<file path="src/rtl/pio_fifo_pair_pkg.sv">
// pio_fifo_pair_pkg
// Shared types for the paired PIO FIFO:
//   fifo_status  - packed {empty, full} status pair
//   fifo_mode_t  - storage sharing mode (normal, TX joined, RX joined)
//   decode_mode  - maps the two join inputs onto a mode
package pio_fifo_pair_pkg;

  typedef struct packed {
    logic empty;
    logic full;
  } fifo_status;

  typedef enum logic [1:0] {
    FIFO_NORMAL  = 2'd0,
    FIFO_JOIN_TX = 2'd1,
    FIFO_JOIN_RX = 2'd2
  } fifo_mode_t;

  // Requesting both joins at once is meaningless, so it falls back to NORMAL.
  function automatic fifo_mode_t decode_mode(input logic join_tx, input logic join_rx);
    case ({join_tx, join_rx})
      2'b10:   return FIFO_JOIN_TX;
      2'b01:   return FIFO_JOIN_RX;
      default: return FIFO_NORMAL;
    endcase
  endfunction

endpackage

</file>
<file path="src/rtl/pio_fifo_pair_fifo_ctrl.sv">
// fifo_ctrl
// Pointer/occupancy controller for one FIFO direction; storage lives in the
// parent. A capacity of 0 describes a disabled FIFO: it then reads as both
// empty and full, so every push and pop is refused without extra logic.
// Ports:
//   clk, rst        clock, synchronous active-high reset
//   capacity [CW]   current number of usable entries (0, DEPTH or 2*DEPTH)
//   push, pop       requests (already masked by the parent for mode changes)
//   flush           clear pointers and count at the next edge
//   head, tail      read / write pointers relative to this FIFO's base
//   count [CW]      registered occupancy
//   empty, full     count == 0, count == capacity
module fifo_ctrl #(
  parameter int CW = 4
) (
  input  logic          clk,
  input  logic          rst,
  input  logic [CW-1:0] capacity,
  input  logic          push,
  input  logic          pop,
  input  logic          flush,
  output logic [CW-2:0] head,
  output logic [CW-2:0] tail,
  output logic [CW-1:0] count,
  output logic          empty,
  output logic          full
);

  logic [CW-2:0] head_reg, head_next;
  logic [CW-2:0] tail_reg, tail_next;
  logic [CW-1:0] count_reg, count_next;
  logic          push_ok, pop_ok;

  // Pointers wrap at the current capacity rather than at the pointer width,
  // because an unjoined FIFO only owns half of the shared array.
  function automatic logic [CW-2:0] wrap_inc(input logic [CW-2:0] ptr,
                                             input logic [CW-1:0] cap);
    if ({1'b0, ptr} == cap - CW'(1)) return '0;
    return ptr + (CW-1)'(1);
  endfunction

  assign empty  = (count_reg == '0);
  assign full   = (count_reg == capacity);
  assign pop_ok = pop && !empty;
  // A push into a full FIFO still goes ahead when a pop frees the slot.
  assign push_ok = push && (!full || pop_ok);

  always_comb begin
    head_next  = head_reg;
    tail_next  = tail_reg;
    count_next = count_reg;
    if (push_ok) tail_next = wrap_inc(tail_reg, capacity);
    if (pop_ok)  head_next = wrap_inc(head_reg, capacity);
    case ({push_ok, pop_ok})
      2'b10:   count_next = count_reg + CW'(1);
      2'b01:   count_next = count_reg - CW'(1);
      default: count_next = count_reg;
    endcase
  end

  always_ff @(posedge clk) begin
    if (rst || flush) begin
      head_reg  <= '0;
      tail_reg  <= '0;
      count_reg <= '0;
    end else begin
      head_reg  <= head_next;
      tail_reg  <= tail_next;
      count_reg <= count_next;
    end
  end

  assign head  = head_reg;
  assign tail  = tail_reg;
  assign count = count_reg;

endmodule

</file>
<file path="src/rtl/pio_fifo_pair.sv">
// pio_fifo_pair
// Paired TX/RX FIFO for one PIO state machine. Both FIFOs share a single
// 2*DEPTH-entry array; in NORMAL mode TX owns the lower half and RX the upper
// half, and a joined FIFO owns the whole array while the other is disabled.
// Any change of the decoded join mode flushes both FIFOs.
// Optional feature macro: PIO_FIFO_FLAGS_EN adds sticky overflow/underflow
// flags and a flags_clear input.
// Ports:
//   clk, rst                         clock, synchronous active-high reset
//   join_tx, join_rx                 storage-sharing requests
//   tx_push_en, tx_data_in           external bus write into TX
//   tx_pop_en, tx_data_out           state machine read from TX (fall-through)
//   tx_status, tx_count              {empty, full}, occupancy
//   tx_thresh, tx_level_hit          low-water level, tx_count < tx_thresh
//   rx_*                             mirror; rx_level_hit = rx_count >= rx_thresh
//   flags_clear, tx/rx_overflow/underflow  (PIO_FIFO_FLAGS_EN only)
module pio_fifo_pair
  import pio_fifo_pair_pkg::*;
#(
  parameter int  WIDTH = 32,
  parameter int  DEPTH = 4,
  localparam int CW    = $clog2(2*DEPTH) + 1
) (
  input  logic             clk,
  input  logic             rst,
  input  logic             join_tx,
  input  logic             join_rx,
  input  logic             tx_push_en,
  input  logic [WIDTH-1:0] tx_data_in,
  input  logic             tx_pop_en,
  output logic [WIDTH-1:0] tx_data_out,
  output fifo_status       tx_status,
  output logic [CW-1:0]    tx_count,
  input  logic [CW-1:0]    tx_thresh,
  output logic             tx_level_hit,
  input  logic             rx_push_en,
  input  logic [WIDTH-1:0] rx_data_in,
  input  logic             rx_pop_en,
  output logic [WIDTH-1:0] rx_data_out,
  output fifo_status       rx_status,
  output logic [CW-1:0]    rx_count,
  input  logic [CW-1:0]    rx_thresh,
  output logic             rx_level_hit
`ifdef PIO_FIFO_FLAGS_EN
  ,
  input  logic             flags_clear,
  output logic             tx_overflow,
  output logic             tx_underflow,
  output logic             rx_overflow,
  output logic             rx_underflow
`endif
);

  localparam int PW = CW - 1;
  localparam logic [CW-1:0] CAP_HALF = CW'(DEPTH);
  localparam logic [CW-1:0] CAP_FULL = CW'(2*DEPTH);

  fifo_mode_t mode_decoded, mode_q;
  logic       mode_chg;

  logic [CW-1:0] tx_cap, rx_cap;
  logic [PW-1:0] tx_head, tx_tail, rx_head, rx_tail, rx_base;
  logic          tx_empty, tx_full, rx_empty, rx_full;
  logic          tx_push_g, tx_pop_g, rx_push_g, rx_pop_g;
  logic          tx_wr, rx_wr;

  logic [WIDTH-1:0] mem [2*DEPTH];

  assign mode_decoded = decode_mode(join_tx, join_rx);
  // rst already flushes everything, so a change is only reported outside it.
  assign mode_chg = (mode_decoded != mode_q) && !rst;

  // The registered mode is simply the previous decode; loading during rst
  // means the first cycle out of reset never looks like a mode change.
  always_ff @(posedge clk) begin
    mode_q <= mode_decoded;
  end

  always_comb begin
    tx_cap  = CAP_HALF;
    rx_cap  = CAP_HALF;
    rx_base = PW'(DEPTH);
    case (mode_q)
      FIFO_JOIN_TX: begin
        tx_cap = CAP_FULL;
        rx_cap = '0;
      end
      FIFO_JOIN_RX: begin
        tx_cap  = '0;
        rx_cap  = CAP_FULL;
        rx_base = '0;
      end
      default: ;
    endcase
  end

  assign tx_push_g = tx_push_en && !mode_chg && !rst;
  assign tx_pop_g  = tx_pop_en  && !mode_chg && !rst;
  assign rx_push_g = rx_push_en && !mode_chg && !rst;
  assign rx_pop_g  = rx_pop_en  && !mode_chg && !rst;

  fifo_ctrl #(.CW(CW)) u_tx_ctrl (
    .clk      (clk),
    .rst      (rst),
    .capacity (tx_cap),
    .push     (tx_push_g),
    .pop      (tx_pop_g),
    .flush    (mode_chg),
    .head     (tx_head),
    .tail     (tx_tail),
    .count    (tx_count),
    .empty    (tx_empty),
    .full     (tx_full)
  );

  fifo_ctrl #(.CW(CW)) u_rx_ctrl (
    .clk      (clk),
    .rst      (rst),
    .capacity (rx_cap),
    .push     (rx_push_g),
    .pop      (rx_pop_g),
    .flush    (mode_chg),
    .head     (rx_head),
    .tail     (rx_tail),
    .count    (rx_count),
    .empty    (rx_empty),
    .full     (rx_full)
  );

  // Same acceptance rule as inside fifo_ctrl: a full FIFO takes a word only
  // when it also gives one up, and then the tail slot is the vacated head.
  assign tx_wr = tx_push_g && (!tx_full || (tx_pop_g && !tx_empty));
  assign rx_wr = rx_push_g && (!rx_full || (rx_pop_g && !rx_empty));

  // TX always starts at entry 0, so only RX needs a base offset. In NORMAL
  // mode the two regions are disjoint; in a joined mode only one side writes.
  always_ff @(posedge clk) begin
    if (tx_wr) mem[tx_tail] <= tx_data_in;
    if (rx_wr) mem[rx_base + rx_tail] <= rx_data_in;
  end

  assign tx_data_out = tx_empty ? '0 : mem[tx_head];
  assign rx_data_out = rx_empty ? '0 : mem[rx_base + rx_head];

  assign tx_status = '{empty: tx_empty, full: tx_full};
  assign rx_status = '{empty: rx_empty, full: rx_full};

  assign tx_level_hit = (mode_q != FIFO_JOIN_RX) && (tx_count <  tx_thresh);
  assign rx_level_hit = (mode_q != FIFO_JOIN_TX) && (rx_count >= rx_thresh);

`ifdef PIO_FIFO_FLAGS_EN
  logic tx_ovf_set, tx_udf_set, rx_ovf_set, rx_udf_set;

  // Requests swallowed by a mode change are not errors, hence the mode_chg
  // term. A disabled FIFO is empty and full, so anything sent to it counts.
  assign tx_ovf_set = tx_push_en && !mode_chg && tx_full && !(tx_pop_en && !tx_empty);
  assign tx_udf_set = tx_pop_en  && !mode_chg && tx_empty;
  assign rx_ovf_set = rx_push_en && !mode_chg && rx_full && !(rx_pop_en && !rx_empty);
  assign rx_udf_set = rx_pop_en  && !mode_chg && rx_empty;

  // A new event outranks flags_clear on the same edge.
  always_ff @(posedge clk) begin
    if (rst) begin
      tx_overflow  <= 1'b0;
      tx_underflow <= 1'b0;
      rx_overflow  <= 1'b0;
      rx_underflow <= 1'b0;
    end else begin
      tx_overflow  <= tx_ovf_set | (tx_overflow  & ~flags_clear);
      tx_underflow <= tx_udf_set | (tx_underflow & ~flags_clear);
      rx_overflow  <= rx_ovf_set | (rx_overflow  & ~flags_clear);
      rx_underflow <= rx_udf_set | (rx_underflow & ~flags_clear);
    end
  end
`endif

endmodule

</file>
<file path="config.mk">
export PLATFORM = ihp-sg13g2
export DESIGN_NAME = pio_fifo_pair
export DESIGN_NICKNAME = d
export VERILOG_FILES = /design/src/rtl/pio_fifo_pair_pkg.sv /design/src/rtl/pio_fifo_pair_fifo_ctrl.sv /design/src/rtl/pio_fifo_pair.sv
export SDC_FILE = /design/constraint.sdc
export NUM_CORES = 1
export LEC_CHECK = 0
export ABC_AREA = 1
export BUFFER_PORTS_ARGS = -buffer_cell sg13g2_buf_2
export CAP_MARGIN = 15
export CORE_ASPECT_RATIO = 0.5
export CORE_MARGIN = 25
export CORE_UTILIZATION = 65
export CTS_CLUSTER_SIZE = 4
export DETAILED_ROUTE_END_ITERATION = 12
export PLACE_DENSITY = 0.94
export REMOVE_ABC_BUFFERS = 1
export SLEW_MARGIN = 20
export SYNTH_ARGS = -nofsm -noshare
export SYNTH_HDL_FRONTEND = slang
export SYNTH_SLANG_ARGS = --single-unit
</file>
<file path="constraint.sdc">
create_clock -name clk -period 2.9 [get_ports clk]
set_clock_uncertainty 0.05 [all_clocks]
set_input_delay 0.58 -clock clk [delete_from_list [all_inputs] [get_ports clk]]
set_output_delay 0.58 -clock clk [all_outputs]
set_load 0.05 [all_outputs]
</file>
==> results.cfg, run 1 <==
[power]
power_w = 0.0141
seqPwrFrac_pct = 42.3
power_frac_comb_pct = 10.5
p_int_w = 0.0111
p_per_area_nw_per_um2 = 327
power_leakage_nw = 1090
p_switching_w = 0.00303
switching_share_pct = 21.4
pwr-share-clk_pct = 47.2
ir_worst_vdd_v = 0.00979

[floorplan]
start_util_pct = 66.8
fp-row-count = 43
coreArea_um2 = 54000
tap_cells = 0
dieWidth_um = 383
die_area_um2 = 82900
fp.dieH_um = 217
io_pins = 158

[worst_setup_path]
crit_path_cell_trace = buf_2, buf_1, buf_1, buf_1, buf_1, a21oi_1, o21ai_1, nand4_1, and3_1, buf_2
startpoint = u_rx_ctrl.head[1]
cp_slowest_cell = buf_1
critical_path_class = flip-flop to primary output
end_kind = primary output
cp_data_arrival_time_ps = 2120
critical_path.max_stage_delay_ps = 230
cp-start-kind = flip-flop
crit_path_frequent_cell = buf_1
reg2reg_from = u_rx_ctrl.count[0]
crit_buf_inv = 6
crit_family = buffers and inverters
worst-endpoint-required_ps = 2270
critical_path.max_fanout = 8

[drt]
drt_iter0_markers = 3786
drt_pass1_iterations = 5
drt_wl_total_um = 111000
metal4RoutedLength_um = 20500
routed_via_density = 7.33
route.detailed.drc = 0
wl_metal3_um = 43300
routedWlPerCell_um = 32.3
dr_total_vias = 25200
postRouteAntennaNets = 0
wl_metal2_um = 45400

[global_route]
grt.overflow.total = 0
grt.total_usage_pct = 16.7
grt_pass1_vias = 22700
antenna_found_initial = 0
grt_pass1_wl_um = 167000
grt_start_max_net_pins = 17

[timing]
slew_violations = 0
fmax_ghz = 0.364
rsz0062_at_grt = no
min_period_ps = 2750
setup_viol = 0
fin_ws_ps = 154
tightest_slew_ps = 438
finalCritPeriodShare_pct = 94.7
fanout_violations = 1
whs_ps = 252
hold_viol_final = 0
max-slew-margin-rel_pct = 82.5

[run_status]
status = finished, violations left
violations = fanout limit

[finish]
drive_above_1_share_pct = 9.65
n_antenna_cell = 0
nNetsFinal = 3511
syn2layout_area_growth_pct = 19.9
final_util_pct = 80.1
final_area_um2 = 43200
largest_reg_flops = 256

[logic_synthesis]
yosysSeqAreaShare_pct = 38.2
synth.top_cell.area_share_pct = 38.2
synth_common_cells = nand2_1 (764), o21ai_1 (410), nand3_1 (283)
yosysTopAreaCell = dfrbpq_1
yosysMostFrequentCell = nand2_1
synthCells = 2872
syn_avg_cell_area_um2 = 12.6
ys_warn_count = 1
synthTopCellsByArea = dfrbpq_1 (38%), nand2_1 (15%), o21ai_1 (10%), nand3_1 (7.1%), a21oi_1 (6.1%)
ys.flop_type = dfrbpq_1
syn_area_um2 = 36000
ys_ff_latch = 281
synth_cell_types = 32

[cts]
hold_buffers = 0
cts_root_buf = buf_16
post-cts-setup-buffer-count = 0
numCtsBuffers = 88
htree_levels = 4
cts_resized = 0
clkLatencyLatePin_ps = 320
clock_sinks = 281
cts.clk_slew.worst_paths_ps = 20
clockBufferDepth = 3
cts_tree = done

[hold_path]
hold_start = mem[4][7]
hp-class = flip-flop to flip-flop

[placed_design]
hpwlAfterDp_um = 68600
place_congestion = 0.516
placed_cell_area_um2 = 38800
pre_cts_ws_ps = 288
portBuffers = 157

[job]
maxCapViolations = 0
## cell families (layout without fill, tap and decap cells)
logic type | Yosys count | count (layout) | synth area share [%]
simple gates | 1262 | 1262 | 28.3
compound gates | 762 | 762 | 20.2
buf+inv | 558 | 846 | 13.0
flops | 281 | 281 | 38.2
xor+xnor | 7 | 7 | 0.282
other cells | 1 | 281 | 0.0201
mux | 1 | 1 | 0.0503
## cells in the final DEF (no fill, tap or decap), types with 56 or more instances in the layout
cell type    n
o21ai_1    410
nor2_1      56
nand2_1    764
inv_1      227
a21oi_1    242
buf_1      326
nand3_1    283
buf_2      180
tiehi      281
buf_16      97
dfrbpq_1   281
a22oi_1     63
## layout make-up
type	count	area, um2
clock buffers	97	4400
inverters	236	1320
repair buffers	511	4100
flip-flops and latches	281	13800
clock inverters	2	12.7
tie cells	281	2040
multi-input cells	2032	17600
fillers	1745	10800
## tightest hold or removal path, delay by kind of cell, from the launching register on
kind	cells	cell delay (ps)
and+or+nand+nor	2	90
DFF	1	170
## metrics by stage
stage,TNS [ps],instances
after floorplan,-182510,2830
after global placement,0,3341
after detailed placement,0,3341
after CTS,0,3440
after global routing,0,3440
final,0,3440
## routing by layer
metal | track usage [%] | part of all wire, %
Metal5 | 0.373 | 1.8
Metal2 | 40.3 | 41
Metal3 | 24.0 | 39
Metal4 | 4.20 | 18
## final timing paths
check / to / cells past startpoint / slack (ps)
max: rx_data_out[6] / 10 / 150
max reg2reg: mem[1][23] / 12 / 460
min reg2reg: mem[4][7] / 2 / 250
min: mem[4][7] / 2 / 250
## power by group through the flow
stage          Combinational [W]  Sequential [W]  Clock [W]
2_1_floorplan           0.000931         0.00592          0
3_3_place_gp             0.00128         0.00597          0
3_5_place_dp             0.00133         0.00598          0
4_1_cts                  0.00142         0.00596    0.00662
5_1_grt                  0.00158         0.00600    0.00680
6_report                 0.00148         0.00598    0.00668
(Power assumes the default switching activity.)
==> inputs of run 2 (changes only) <==
- ABC_AREA: 1 -> default
- SLEW_MARGIN: 20 -> default
==> results.cfg, run 2 <==
[run_status]
status = finished, violations left
violations = fanout limit

[timing]
max-slew-margin-rel_pct = 74.3
rsz0062_at_grt = no
setup_tns_ps = 0
tightest_slew_ps = 645
setup_viol = 0
fanout_violations = 1
finalCritPeriodShare_pct = 95.4
fin_ws_ps = 132
slew_violations = 0
fmax_ghz = 0.361
hold_viol_final = 0
min_period_ps = 2770

[drt]
drt_wl_total_um = 107000
drt_pass1_iterations = 5
routed_via_density = 8.52
route.detailed.drc = 0
dr_total_vias = 17300
postRouteAntennaNets = 0
routedWlPerCell_um = 52.6
drt_iter0_markers = 2452

[finish]
final_cell_mix = mux2_1 (512), dfrbpq_1 (281), tiehi (281)
multi_input_area_um2 = 17600
n_antenna_cell = 0
final_common_cell = mux2_1
final_util_pct = 79.5
register_area_um2 = 13800
largest_reg_flops = 256
syn2layout_area_growth_pct = 19.6
fill_cells = 1386
nNetsFinal = 2100
drive_above_1_share_pct = 15.0

[worst_setup_path]
rrSetupSlack_ps = 320
r2r_cells = 7
cp-endpoint = tx_data_out[16]
cp_data_arrival_time_ps = 2140
reg2reg_from = mode_q[1]
regToRegEndpoint = mem[1][22]
critical_path_class = flip-flop to primary output
end_kind = primary output
worst-endpoint-required_ps = 2270
cp-start-kind = flip-flop
critical_path.max_fanout = 8

[logic_synthesis]
synth_comb_area_leader = multiplexers
synth_xor_area_share_pct = 0.722
ys.flop_type = dfrbpq_1
yosys.area_share.simple_pct = 6.25
synth_compound_area_share_pct = 2.94
synthTopCellsByArea = dfrbpq_1 (40%), mux2_1 (27%), mux4_1 (14%), buf_8 (3.0%), buf_1 (2.7%)
syn_avg_cell_area_um2 = 22.5
yosysMostFrequentCell = mux2_1
yosysTopAreaCell = dfrbpq_1
synth_common_cells = mux2_1 (512), dfrbpq_1 (281), mux4_1 (128)
synth_cell_types = 35
synth.area.mux_share_pct = 41.5
syn_area_um2 = 34200
yosysSeqAreaShare_pct = 40.3
synth.top_cell.area_share_pct = 40.3
ys_ff_latch = 281
ys_warn_count = 1
synthCells = 1520

[power]
p_per_area_nw_per_um2 = 367
power_leakage_nw = 1100
ir_worst_vdd_v = 0.00615

[floorplan]
coreArea_um2 = 51400
die_area_um2 = 79400
io_pins = 158
fp.dieH_um = 212
fp-row-count = 42
start_util_pct = 66.5
dieWidth_um = 374
tap_cells = 0

[cts]
htree_levels = 4
clkLatencyLatePin_ps = 330
clockBufferDepth = 3
cts.clk_slew.worst_paths_ps = 20
cts_tree = done
cts_root_buf = buf_16
numCtsBuffers = 88
clock_sinks = 281
cts_resized = 0

[global_route]
grt_util_metal4_pct = 6.08
grt_pass1_vias = 16400
grt.metal3_usage_pct = 23.0
antenna_found_initial = 0
grt.overflow.total = 0
grt_start_max_net_pins = 17
grt_pass1_wl_um = 150000
busiest_layer = Metal2
grtUsagemetal2_pct = 41.6
grt.total_usage_pct = 17.1

[placed_design]
pre_cts_ws_ps = 444
place_congestion = 0.488
hpwlAfterDp_um = 55800
portBuffers = 157

[hold_path]
hold_start = u_rx_ctrl.tail[2]
hp-class = flip-flop to flip-flop

[job]
maxCapViolations = 0
[run 2: cell count changes in the layout (fill, tap and decap cells not counted), sizes merged, moves of 38 or more]
cell,delta
nand2,-682
o21ai,-399
nand3,-273
a221oi,-38
inv,-223
a21oi,-164
buf,-162
mux2,+511
mux4,+128
a22oi,-58
[run 2: final cells by class]
class	count	area share, %
sequential	281	33.7
clock buffer	97	10.8
multi-input combinational	1006	43.0
inverter	13	0.178
timing repair buffer	349	7.38
tie	281	4.99
clock inverter	2	0.0311
[run 2: kinds of logic (layout without fill, tap and decap cells)]
logic type,after synthesis,count (layout)
muxes,640,640
other,1,281
xor gates and xnor gates,17,17
AOI/OAI and AO/OA,104,104
and+or+nand+nor,245,245
DFF,281,281
buffers and inverters,232,461
[run 2: timing repair]
action,CTS,global route
pin swaps,1,1
gates cloned,0,0
hold buffers,0,0
setup buffers,4,2
endpoints found under the setup margin,2,2
[run 2: critical path, stage by stage, from the launching register on]
cell and delay [ps]:
dfrbpq_1 370, buf_1 290, buf_1 390, mux4_1 280, nand2b_1 90, a21oi_1 170
buf_2 220
[run 2: power by group]
part / total [W] / switching, W / internal (W)
Sequential: 0.00634 / 0.000389 / 0.00595
Combinational: 0.00189 / 0.000901 / 0.000988
Clock: 0.00677 / 0.00193 / 0.00484
[run 2: metal layers]
metal	up-vias	share of wire, %	wire [um]
Metal1	6617	-	-
Metal2	8364	44	46800
Metal3	2142	37	39600
Metal4	159	18	19300
Metal5	-	1.1	1160
[run 2: how the worst min path moves through the flow]
stage	cells after the start	slack (ps)	endpoint
CTS	2	280	u_rx_ctrl.tail[2]
finish	2	280	u_rx_ctrl.tail[2]
global route	2	300	u_rx_ctrl.tail[2]
global placement	2	260	u_rx_ctrl.tail[2]
detailed placement	2	270	u_rx_ctrl.tail[2]
floorplan	2	250	u_rx_ctrl.tail[2]
[run 2: metrics by stage]
step	area (um2)	cells	hold slack (ps)	total power, W
final	40900	2029	280	0.0150
after global routing	40900	2029	301	0.0152
after CTS	40800	2027	276	0.0147
after detailed placement	36400	1924	270	0.00788
after global placement	36400	1924	258	0.00781
after floorplan	33400	1581	247	0.00744
